===== config.mk =====
export PLATFORM = ihp-sg13g2
export DESIGN_NAME = module_key_debounce
export DESIGN_NICKNAME = d
export VERILOG_FILES = /design/src/rtl/module_key_debounce.sv
export SDC_FILE = /design/constraint.sdc
export NUM_CORES = 1
export LEC_CHECK = 0
export BUFFER_PORTS_ARGS = -buffer_cell sg13g2_buf_1
export CAP_MARGIN = 15
export CORE_MARGIN = 20
export CORE_UTILIZATION = 50
export DETAILED_ROUTE_END_ITERATION = 8
export PLACE_DENSITY = 0.78
export SYNTH_ARGS = -nofsm -noshare
export SYNTH_HDL_FRONTEND = slang
export SYNTH_SLANG_ARGS = --single-unit

===== constraint.sdc =====
create_clock -name clk -period 1.11 [get_ports clk]
set_input_delay 0.111 -clock clk [delete_from_list [all_inputs] [get_ports clk]]
set_output_delay 0.111 -clock clk [all_outputs]
set_load 0.1 [all_outputs]

===== src/rtl/module_key_debounce.sv =====
// Keypad debouncer: turns the scanner's raw key_valid/key_raw into one
// clean press strobe, a held level and one release strobe per key press.
module module_key_debounce #(
   parameter int DEBOUNCE_CYCLES = 270000
) (
   input  logic       clk,
   input  logic       rst_n,
   input  logic       key_valid,
   input  logic [3:0] key_raw,
   output logic [3:0] key_code,
   output logic       key_pulse,
   output logic       key_held,
   output logic       release_pulse
);

   localparam int CNT_W = $clog2(DEBOUNCE_CYCLES + 1);
   localparam logic [CNT_W-1:0] CNT_LAST = CNT_W'(DEBOUNCE_CYCLES - 1);

   if (DEBOUNCE_CYCLES < 1) begin : g_bad_param
      $error("DEBOUNCE_CYCLES must be >= 1");
   end

   typedef enum logic [1:0] {
      IDLE,
      PRESS_CHK,
      HELD,
      RELEASE_CHK
   } state_t;

   state_t           state;
   state_t           state_n;
   logic [CNT_W-1:0] cnt;
   logic [CNT_W-1:0] cnt_n;
   logic [3:0]       cand;
   logic [3:0]       cand_n;
   logic [3:0]       code_n;
   logic             pulse_n;
   logic             held_n;
   logic             rel_n;

   logic             press_match;
   logic             held_match;
   logic             cnt_done;

   assign press_match = key_valid && (key_raw == cand);
   assign held_match  = key_valid && (key_raw == key_code);
   assign cnt_done    = (cnt == CNT_LAST);

   always_ff @(posedge clk or negedge rst_n) begin
      if (!rst_n) begin
         state         <= IDLE;
         cnt           <= '0;
         cand          <= '0;
         key_code      <= '0;
         key_pulse     <= 1'b0;
         key_held      <= 1'b0;
         release_pulse <= 1'b0;
      end else begin
         state         <= state_n;
         cnt           <= cnt_n;
         cand          <= cand_n;
         key_code      <= code_n;
         key_pulse     <= pulse_n;
         key_held      <= held_n;
         release_pulse <= rel_n;
      end
   end

   // Strobes default low so each fires for exactly one cycle.
   always_comb begin
      state_n = state;
      cnt_n   = cnt;
      cand_n  = cand;
      code_n  = key_code;
      pulse_n = 1'b0;
      held_n  = key_held;
      rel_n   = 1'b0;
      unique case (state)
         IDLE: begin
            if (key_valid) begin
               cand_n  = key_raw;
               cnt_n   = '0;
               state_n = PRESS_CHK;
            end
         end
         PRESS_CHK: begin
            if (!press_match) begin
               cnt_n   = '0;
               state_n = IDLE;
            end else if (cnt_done) begin
               code_n  = cand;
               pulse_n = 1'b1;
               held_n  = 1'b1;
               state_n = HELD;
            end else begin
               cnt_n = cnt + CNT_W'(1);
            end
         end
         HELD: begin
            if (!held_match) begin
               cnt_n   = '0;
               state_n = RELEASE_CHK;
            end
         end
         RELEASE_CHK: begin
            // A returning matching sample is contact bounce, not a new press.
            if (held_match) begin
               cnt_n   = '0;
               state_n = HELD;
            end else if (cnt_done) begin
               held_n  = 1'b0;
               rel_n   = 1'b1;
               state_n = IDLE;
            end else begin
               cnt_n = cnt + CNT_W'(1);
            end
         end
         default: begin
            cnt_n   = '0;
            state_n = IDLE;
         end
      endcase
   end

endmodule


==> impl_metrics.csv, run 1 <==
group,metric,value,unit
synthesis,synth-seq-cells,32,
power,power_density,577,mW/mm²
worst_setup_path,rrSetupSlack,-90,ps
clock_tree,clkLatencyLatePin,220,ps
global_routing,grt_usage,6.08,%
synthesis,yosysWarnings,1,
floorplanning,start_util,54.1,%
floorplanning,coreArea,0.00613,mm²
clock_tree,clock_sinks,32,
worst_setup_path,rr_worst_depth,8,
clock_tree,htreeDepth,3,
floorplanning,rows,20,
global_routing,grt_antenna_before_repair,0,
detailed_routing,via_per_inst,6.13,
detailed_routing,vias,1735,
detailed_routing,routed_wirelength,6.43,mm
clock_tree,clockBufferDepth,2,
clock_tree,cts_root_buf,"buf_4",
worst_setup_path,cp-startpoint,"key_code[2]",
synthesis,syn_area,0.00332,mm²
sta,setup_slack,-86.7,ps
cells_and_area,fin_nets,285,
detailed_routing,wl_per_cell,22.7,µm
cells_and_area,final_util,67.4,%
placed_design,gp_congestion,0.463,
run,cap_violations,0,
detailed_routing,drt_pass1_iterations,4,
sta,fmax,0.836,GHz
synthesis,ys_types,31,
worst_setup_path,critPathRequiredTime,1220,ps
run_status,violations,"setup timing",
worst_setup_path,critPathKind,"reg -> reg",
worst_setup_path,r2r-start,"key_code[2]",
sta,drv_fanout,0,
global_routing,grt_overflow,0,
clock_tree,clk_pin_slew_worst_paths,40,ps
floorplanning,pin_count,14,
detailed_routing,drc,0,
sta,clock_skew,8.97,ps
synthesis,yosys-top-cells-area,"dfrbpq_1 (47%), a21o_1 (5.4%), a22oi_1 (4.6%)",
sta,max_slew_margin,83.4,%
worst_setup_path,endpoint_kind,"flop",
global_routing,grt_pass1_vias,1674,
synthesis,muxShareOfSynthArea,4.37,%
floorplanning,dieArea,0.0148,mm²
synthesis,syn-num-nets,202,
sta,period_share,108,%
worst_setup_path,critPathArrivalTime,1300,ps
synthesis,synth_area_per_cell,17.0,µm²
sta,rsz0062_at_grt,"yes",
worst_setup_path,r2r_end,"cnt[14]",
sta,setup_viol,26,
synthesis,synth-seq-area-share,47.2,%
cells_and_area,finalInstanceArea,0.00413,mm²
synthesis,synthSimpleGateAreaFrac,21.9,%
cells_and_area,num_antenna_cells,0,
sta,period_minus_slack,1200,ps
hold_path,hp-class,"in -> async",
run_status,outcome,"complete, but fails checks",
cells_and_area,drive_above_1_share,17.0,%
power,ir_drop,4260,µV
detailed_routing,drt_iter0_drc,72,
clock_tree,numCtsBuffers,9,
power,leakage,145,nW
detailed_routing,ant_nets,0,
global_routing,grt_max_degree,9,
sta,slew_viol_final,0,
worst_setup_path,path_max_fanout,8,
synthesis,synth_most_common_cell,"dfrbpq_1",
synthesis,synth_comb_area_leader,"simple AND/OR/NAND/NOR gates",
placed_design,dp_hpwl,4.78,mm
synthesis,syn_inst,195,
sta,hold_viol_final,0,
floorplanning,n_tap_cell,0,
global_routing,grt_pass1_wl,9.86,mm
synthesis,synth.top_cell.area_share,47.2,%
clock_tree,cts_tree,"built",
cells_and_area,areaGrowthSynthToFinish,24.5,%
floorplanning,fp.dieH,121,µm
clock_tree,hold_buffers,0,
synthesis,synthFlopType,"dfrbpq_1",
placed_design,port_buffers,13,
sta,worst_pin_slew,417,ps
synthesis,synth-compound-area-share,15.0,%
floorplanning,die_w,121,µm
synthesis,synth_common_cells,"dfrbpq_1 (32), a21o_1 (14), a22oi_1 (14), nand2_1 (14), o21ai_1 (14)",
synthesis,yosys.area.top_type,"dfrbpq_1",
worst_setup_path,setup.worst_path.start_class,"flop",
synthesis,synthXorXnorAreaFrac,6.12,%
placed_design,place_area,0.00384,mm²
sequential cells by signal, indices dropped and copies added, names as in the netlist:
signal	flops
cand	4
cnt	19
key_code	4
key_held	1
key_pulse	1
release_pulse	1
state	2
per-stage QoR:
| step | power [W] | std cells | hold slack (ps) | setup WS (ps) | setup TNS, ps |
|---|---|---|---|---|---|
| 6_report | 0.00238 | 283 | 166 | -86.7 | -1510 |
| 5_1_grt | 0.00245 | 283 | 169 | -158 | -3100 |
| 4_1_cts | 0.00238 | 282 | 165 | -59.1 | -845 |
| 3_5_place_dp | 0.00173 | 262 | 297 | -95.8 | -1710 |
| 3_3_place_gp | 0.00173 | 262 | 288 | -54.4 | -846 |
| 2_1_floorplan | 0.00168 | 195 | 208 | -179 | -2960 |
kinds of logic (layout without fill, tap and decap cells):
| kind of cell | after synthesis | in the layout |
|---|---|---|
| mux | 8 | 8 |
| buf+inv | 22 | 110 |
| compound gates | 46 | 46 |
| simple gates | 73 | 73 |
| flops | 32 | 32 |
| xor+xnor | 14 | 14 |
layout make-up:
type,count,area [µm²]
Inverter,11,59.9
Timing Repair Buffer,83,699
Multi-Input combinational cell,141,1610
Fill cell,313,2000
Sequential cell,32,1580
Clock buffer,16,181
repair_timing:
item	4_1_cts	5_1_grt
pin swaps	8	15
setup endpoints to repair	25	27
resized for setup	8	7
setup buffers	4	1
routing by layer:
metal	track usage, %	vias up	routed length, µm	share of wire (%)
Metal1	-	900	-	-
Metal2	15.4	787	3500	54
Metal3	9.57	48	2730	42
Metal4	0	0	199	3.1
Metal5	0	-	0	0
cell usage in the layout, fill, tap and decap left out:
| cell type | netlist | final |
|---|---|---|
| and2_2 | 0 | 2 |
| or4_1 | 3 | 3 |
| xnor2_1 | 9 | 9 |
| and4_1 | 3 | 3 |
| buf_2 | 4 | 18 |
| nand2_2 | 0 | 1 |
| nand2_1 | 14 | 13 |
| buf_4 | 2 | 11 |
| a21oi_1 | 3 | 3 |
| nor3_1 | 7 | 4 |
| nor4_1 | 3 | 2 |
| a22oi_1 | 14 | 14 |
| nor3_2 | 1 | 4 |
| or4_2 | 1 | 1 |
| nand3_1 | 11 | 11 |
| buf_1 | 4 | 67 |
| nand2b_1 | 7 | 7 |
| o21ai_1 | 14 | 14 |
| nand4_1 | 9 | 9 |
| mux2_1 | 8 | 8 |
| a21o_1 | 14 | 14 |
| inv_1 | 11 | 11 |
| buf_8 | 1 | 3 |
| and3_1 | 1 | 1 |
| nor4_2 | 1 | 2 |
| dfrbpq_2 | 0 | 5 |
| a221oi_1 | 1 | 1 |
| dfrbpq_1 | 32 | 27 |
| nor2_1 | 4 | 4 |
| or3_1 | 1 | 1 |
| or2_2 | 0 | 1 |
| or2_1 | 3 | 2 |
| nand3b_1 | 2 | 2 |
| xor2_1 | 5 | 5 |
worst max-delay path, cell delays in order, from the launching register on:
cell and delay [ps]:
dfrbpq_2 200, xnor2_1 90, nand4_1 160, buf_1 120, o21ai_1 90, buf_2 140
buf_8 100, a22oi_1 70, a21o_1 110
power by group:
group          switching, W  internal, W
registers         0.0000146      0.00158
clock network      0.000296     0.000367
logic             0.0000669    0.0000551
total              0.000378      0.00201
worst max path at each step:
stage,cells past startpoint,to
final,8,cnt[14]
after detailed placement,6,cnt[18]
after floorplan,7,cnt[13]
after global placement,7,cnt[4]
after global routing,8,cnt[14]
after CTS,6,cnt[14]
(Power assumes the default switching activity.)
==> run 2: changes to the inputs <==
--- a/config.mk
+++ b/config.mk
@@ -7,10 +7,12 @@
 export LEC_CHECK = 0
 export BUFFER_PORTS_ARGS = -buffer_cell sg13g2_buf_1
 export CAP_MARGIN = 15
+export CELL_PAD_IN_SITES_DETAIL_PLACEMENT = 0
+export CELL_PAD_IN_SITES_GLOBAL_PLACEMENT = 2
 export CORE_MARGIN = 20
-export CORE_UTILIZATION = 50
+export CORE_UTILIZATION = 37
 export DETAILED_ROUTE_END_ITERATION = 8
-export PLACE_DENSITY = 0.78
+export PLACE_DENSITY = 0.82
 export SYNTH_ARGS = -nofsm -noshare
 export SYNTH_HDL_FRONTEND = slang
 export SYNTH_SLANG_ARGS = --single-unit
==> run 2 against run 1 <==
Compared with the run above: the flow still finishes with violations (setup timing); worst hold slack better by 28 ps; die area is 23% higher; first-iteration DRC count is 18% higher; sequential power hardly changed; clock power hardly changed; worst setup slack better by 33 ps; non-clock buffer count is 10 higher; combinational power is 9% higher; final area is 3.5% higher; fmax is 2.8% higher; largest cell class unchanged; largest power group unchanged.
==> impl_metrics.csv, run 2 (synthesized netlist as in run 1, its figures left out) <==
group,metric,value,unit
run_status,outcome,"complete, but fails checks",
run_status,violations,"setup timing",
clock_tree,numCtsBuffers,9,
worst_setup_path,cpMaxStageDelayCell,"dfrbpq_2",
clock_tree,htreeDepth,3,
cells_and_area,top_register,"cnt",
placed_design,port_buffers,13,
global_routing,grt_max_degree,9,
cells_and_area,largest_register_ff_count,19,
worst_setup_path,endpoint_kind,"flop",
power,switchingPower,0.000382,W
worst_setup_path,critPathArrivalTime,1280,ps
power,internal-power,0.00202,W
floorplanning,start_util,38.9,%
clock_tree,clock_sinks,32,
sta,setup_slack,-54.2,ps
clock_tree,cts_root_buf,"buf_4",
power,power_frac_comb,5.6,%
floorplanning,pin_count,14,
placed_design,dp_hpwl,4.83,mm
cells_and_area,largestRegisters,"cnt: 19 flops, cand: 4 flops, key_code: 4 flops",
floorplanning,coreArea,0.00853,mm²
cells_and_area,fin_nets,295,
sta,clock_skew,7.00,ps
power,power_density,561,mW/mm²
placed_design,place_ws,-81.5,ps
cells_and_area,layout_common_cells,"buf_1 (76), dfrbpq_1 (23), o21ai_1 (14), a21o_1 (14), a22oi_1 (14)",
worst_setup_path,critPathRequiredTime,1220,ps
power,sw_frac_of_total,15.9,%
global_routing,grt_pass1_wl,10.6,mm
worst_setup_path,path_cells,"xnor2_1 -> nand4_1 -> buf_2 -> o21ai_1 -> buf_4 -> buf_8 -> a22oi_1 -> a21o_1",
power,ir_drop,3070,µV
floorplanning,rows,24,
floorplanning,dieArea,0.0181,mm²
sta,drv_fanout,0,
hold_path,hp-class,"in -> reg",
worst_setup_path,path_max_fanout,8,
global_routing,grt_overflow,0,
sta,setup_viol,22,
cells_and_area,num_antenna_cells,0,
sta,whs,194,ps
clock_tree,clkLatencyLatePin,220,ps
clock_tree,hold_buffers,0,
cells_and_area,layoutNonFillerInstCount,293,
sta,fmax,0.859,GHz
worst_setup_path,critPathKind,"reg -> reg",
sta,period_minus_slack,1160,ps
worst_setup_path,setup.worst_path.start_class,"flop",
global_routing,grt_pass1_vias,1787,
global_routing,grt_usage,5.36,%
floorplanning,die_w,135,µm
detailed_routing,drt_iter0_drc,85,
sta,rsz0062_at_grt,"yes",
floorplanning,fp.dieH,135,µm
run,cap_violations,0,
cells_and_area,drive_above_1_share,17.7,%
detailed_routing,vias,1773,
sta,hold_viol_final,0,
detailed_routing,drt_pass1_iterations,4,
worst_setup_path,max_stage_delay,190,ps
detailed_routing,routed_wirelength,6.67,mm
power,power,0.00240,W
detailed_routing,wl_per_cell,22.8,µm
detailed_routing,ant_nets,0,
clock_tree,clk_pin_slew_worst_paths,40,ps
global_routing,grt_antenna_before_repair,0,
cells_and_area,final_util,50.1,%
cells_and_area,final_common_cell,"buf_1",
power,sequentialPowerShare,66.7,%
floorplanning,n_tap_cell,0,
clock_tree,cts_tree,"built",
placed_design,gp_congestion,0.455,
clock_tree,clockBufferDepth,2,
sta,max_slew_margin,83.1,%
sta,slew_viol_final,0,
cells_and_area,areaGrowthSynthToFinish,28.8,%
placed_design,dp.cells,264,
power,leakage,281,nW
detailed_routing,via_per_inst,6.05,
sta,worst_pin_slew,424,ps
power,pwr-share-clk,27.8,%
sta,period_share,105,%
detailed_routing,drc,0,
## run 2: stage by stage
| step | TNS (ps) | cell area, µm² |
|---|---|---|
| after floorplan | -2960 | 3350 |
| after global placement | -1270 | 3890 |
| after detailed placement | -1340 | 3890 |
| after CTS | -525 | 4150 |
| after global routing | -2540 | 4270 |
| final | -636 | 4270 |
## run 2: power by group through the flow
stage	logic [W]	clock network, W	registers [W]
2_1_floorplan	0.0000624	0	0.00161
3_3_place_gp	0.000121	0	0.00161
3_5_place_dp	0.000121	0	0.00162
4_1_cts	0.000128	0.000681	0.00160
5_1_grt	0.000147	0.000736	0.00160
6_report	0.000133	0.000666	0.00160
## run 2: final cells by class
| class | instances | area (µm²) |
|---|---|---|
| Fill cell | 523 | 4260 |
| Sequential cell | 32 | 1580 |
| Timing Repair Buffer | 93 | 842 |
| Multi-Input combinational cell | 141 | 1610 |
| Inverter | 11 | 59.9 |
| Clock buffer | 16 | 181 |
## run 2: path summary, 6_finish.rpt
check	startpoint	to	slack (ps)	cells past startpoint
max in group asynchronous	rst_n	state[1]	650	2
min in group asynchronous	rst_n	cnt[12]	240	1
min reg2reg	key_held	key_held	300	2
max	key_code[2]	cnt[14]	-50	8
min	key_raw[1]	cand[1]	190	3
max reg2reg	key_code[2]	cnt[14]	-50	8
## run 2: critical path: cells and delay by family, from the launching register on
family	cells	cell delay, ps
buffers and inverters	3	340
AO/OA/AOI/OAI	3	280
flip-flops	1	190
AND/OR/NAND/NOR	1	140
XOR/XNOR	1	100
## run 2: routing by layer
metal	wire [µm]	track usage [%]	vias up	part of all wire, %
Metal1	-	-	925	-
Metal3	2900	8.59	28	44
Metal2	3600	13.4	820	54
Metal4	164	0	0	2.5
Metal5	0	0	-	0
## run 2: timing repair
| action | CTS | global route |
|---|---|---|
| setup buffers | 5 | 8 |
| resized for setup | 8 | 12 |
| endpoints found under the hold margin | 0 | 0 |
| pin swaps | 17 | 19 |
| endpoints found under the setup margin | 25 | 27 |
==> run 3: changes to the inputs <==
--- a/config.mk
+++ b/config.mk
@@ -9,6 +9,7 @@
 export CAP_MARGIN = 15
 export CELL_PAD_IN_SITES_DETAIL_PLACEMENT = 0
 export CELL_PAD_IN_SITES_GLOBAL_PLACEMENT = 2
+export CORE_ASPECT_RATIO = 0.6
 export CORE_MARGIN = 20
 export CORE_UTILIZATION = 37
 export DETAILED_ROUTE_END_ITERATION = 8
==> run 3 against run 2 <==
Compared with the run above: the flow still finishes with violations (setup timing); die area up 1.4%; non-clock buffer count up 11; critical path depth down 2; clock skew up 2.6 ps; worst setup slack worse by 74 ps; worst hold slack better by 4.6 ps; via count up 9.9%; critical path type unchanged; critical endpoint is now cnt[18]; largest cell class unchanged.
==> impl_metrics.csv, run 3 (synthesized netlist as in run 1, its figures left out) <==
group,metric,value,unit
clock_tree,clockBufferDepth,2,
cells_and_area,final_common_cell,"buf_1",
floorplanning,coreArea,0.00830,mm²
floorplanning,dieArea,0.0184,mm²
global_routing,grt_pass1_vias,1951,
detailed_routing,wl_per_cell,27.0,µm
sta,clock_skew,9.63,ps
cells_and_area,num_antenna_cells,0,
worst_setup_path,path_max_fanout,5,
run,cap_violations,0,
detailed_routing,via_per_inst,6.43,
sta,hold_viol_final,0,
placed_design,dp_hpwl,5.84,mm
placed_design,place_area,0.00393,mm²
worst_setup_path,rrSetupSlack,-130,ps
cells_and_area,areaGrowthSynthToFinish,33.2,%
clock_tree,cts_tree,"built",
floorplanning,n_tap_cell,0,
clock_tree,htreeDepth,3,
worst_setup_path,endpoint_kind,"flop",
floorplanning,rows,18,
worst_setup_path,cp-startpoint,"key_code[1]",
cells_and_area,layout_common_cells,"buf_1 (79), dfrbpq_1 (21), buf_2 (19)",
global_routing,grt_overflow,0,
floorplanning,fp.dieH,113,µm
detailed_routing,drc,0,
sta,fmax,0.808,GHz
clock_tree,clock_sinks,32,
clock_tree,hold_buffers,0,
cells_and_area,multiInputGateArea,0.00165,mm²
cells_and_area,regArea,0.00159,mm²
sta,setup_slack,-128,ps
run_status,violations,"setup timing",
worst_setup_path,setup.worst_path.start_class,"flop",
detailed_routing,vias,1948,
global_routing,grt_pass1_wl,12.5,mm
worst_setup_path,critPathRequiredTime,1220,ps
clock_tree,numCtsBuffers,9,
placed_design,port_buffers,13,
hold_path,min_from,"key_raw[0]",
floorplanning,start_util,40.0,%
global_routing,grt_max_degree,9,
worst_setup_path,critPathKind,"reg -> reg",
global_routing,grt_antenna_before_repair,0,
sta,rsz0062_at_grt,"yes",
cells_and_area,fin_nets,306,
clock_tree,clkLatencyLatePin,230,ps
power,power_density,547,mW/mm²
sta,worst_pin_slew,423,ps
sta,slew_viol_final,0,
cells_and_area,n_fill_cell,467,
power,power,0.00242,W
sta,drv_fanout,0,
sta,period_share,112,%
clock_tree,cts_root_buf,"buf_4",
worst_setup_path,r2r-start,"key_code[1]",
global_routing,grt_usage,6.25,%
detailed_routing,routed_wirelength,8.18,mm
sta,max_slew_margin,83.1,%
run_status,outcome,"complete, but fails checks",
floorplanning,pin_count,14,
placed_design,gp_congestion,0.462,
power,leakage,266,nW
sta,period_minus_slack,1240,ps
cells_and_area,drive_above_1_share,22.1,%
hold_path,hp-class,"in -> reg",
cells_and_area,largest_register_ff_count,19,
cells_and_area,top_register,"cnt",
detailed_routing,drt_iter0_drc,110,
worst_setup_path,critPathArrivalTime,1350,ps
power,ir_drop,8040,µV
sta,setup_viol,26,
clock_tree,clk_pin_slew_worst_paths,40,ps
detailed_routing,ant_nets,0,
cells_and_area,largestRegisters,"cnt: 19 flops, cand: 4 flops, key_code: 4 flops",
sta,whs,199,ps
detailed_routing,drt_pass1_iterations,4,
floorplanning,die_w,162,µm
cells_and_area,finalInstanceArea,0.00442,mm²
[run 3: cell types whose count changed in the layout (fill, tap and decap cells not counted), moves of 2 or more]
| cell | before | now |
|---|---|---|
| dfrbpq_2 | 9 | 11 |
| nor4_1 | 2 | 0 |
| nor3_2 | 3 | 5 |
| buf_2 | 13 | 19 |
| buf_1 | 76 | 79 |
| nor4_2 | 2 | 4 |
| dfrbpq_1 | 23 | 21 |
| nor3_1 | 5 | 3 |
[run 3: worst paths after layout]
check	endpoint	cells after the start
hold reg to reg	key_held	2
max in group asynchronous	cnt[8]	2
hold / removal	cand[0]	3
setup / recovery	cnt[18]	6
min in group asynchronous	cnt[13]	1
setup reg to reg	cnt[18]	6
[run 3: worst max-delay path, stage by stage (launching register included)]
cell and delay, ps:
dfrbpq_2 190, xnor2_1 90, nand4_1 200, o21ai_1 210
and2_2 220, buf_8 110, a21o_1 100
[run 3: area by class of cell]
| class | instances | share of cell area (%) |
|---|---|---|
| clock buffers | 15 | 3.94 |
| flip-flops and latches | 32 | 35.9 |
| repair buffers | 104 | 21.5 |
| inverters | 11 | 1.35 |
| multi-input cells | 141 | 37.3 |
[run 3: repair_timing]
action	4_1_cts	5_1_grt
setup endpoints to repair	26	28
resized for setup	10	25
setup buffers	13	6
pin swaps	12	10
[run 3: per-layer routing]
layer | vias up | share of wire (%) | GRT usage, % | wire [µm]
Metal2 | 896 | 50 | 15.8 | 4080
Metal3 | 97 | 43 | 9.88 | 3480
Metal1 | 955 | - | - | -
Metal4 | 0 | 7.5 | 0.155 | 614
Metal5 | - | 0 | 0 | 0
[run 3: report_power, final]
group	internal, W	switching [W]
combinational	0.0000761	0.0000772
clock	0.000357	0.000303
sequential	0.00159	0.0000195
[run 3: stage by stage]
stage          setup slack (ps)  utilization, %  setup TNS [ps]  instances
2_1_floorplan              -179               -           -2960        195
3_3_place_gp               -103            47.4           -1780        270
3_5_place_dp               -113            47.4           -2240        270
4_1_cts                   -78.3            51.1           -1360        298
5_1_grt                    -188            53.3           -4150        303
6_report                   -128            53.3           -2500        303
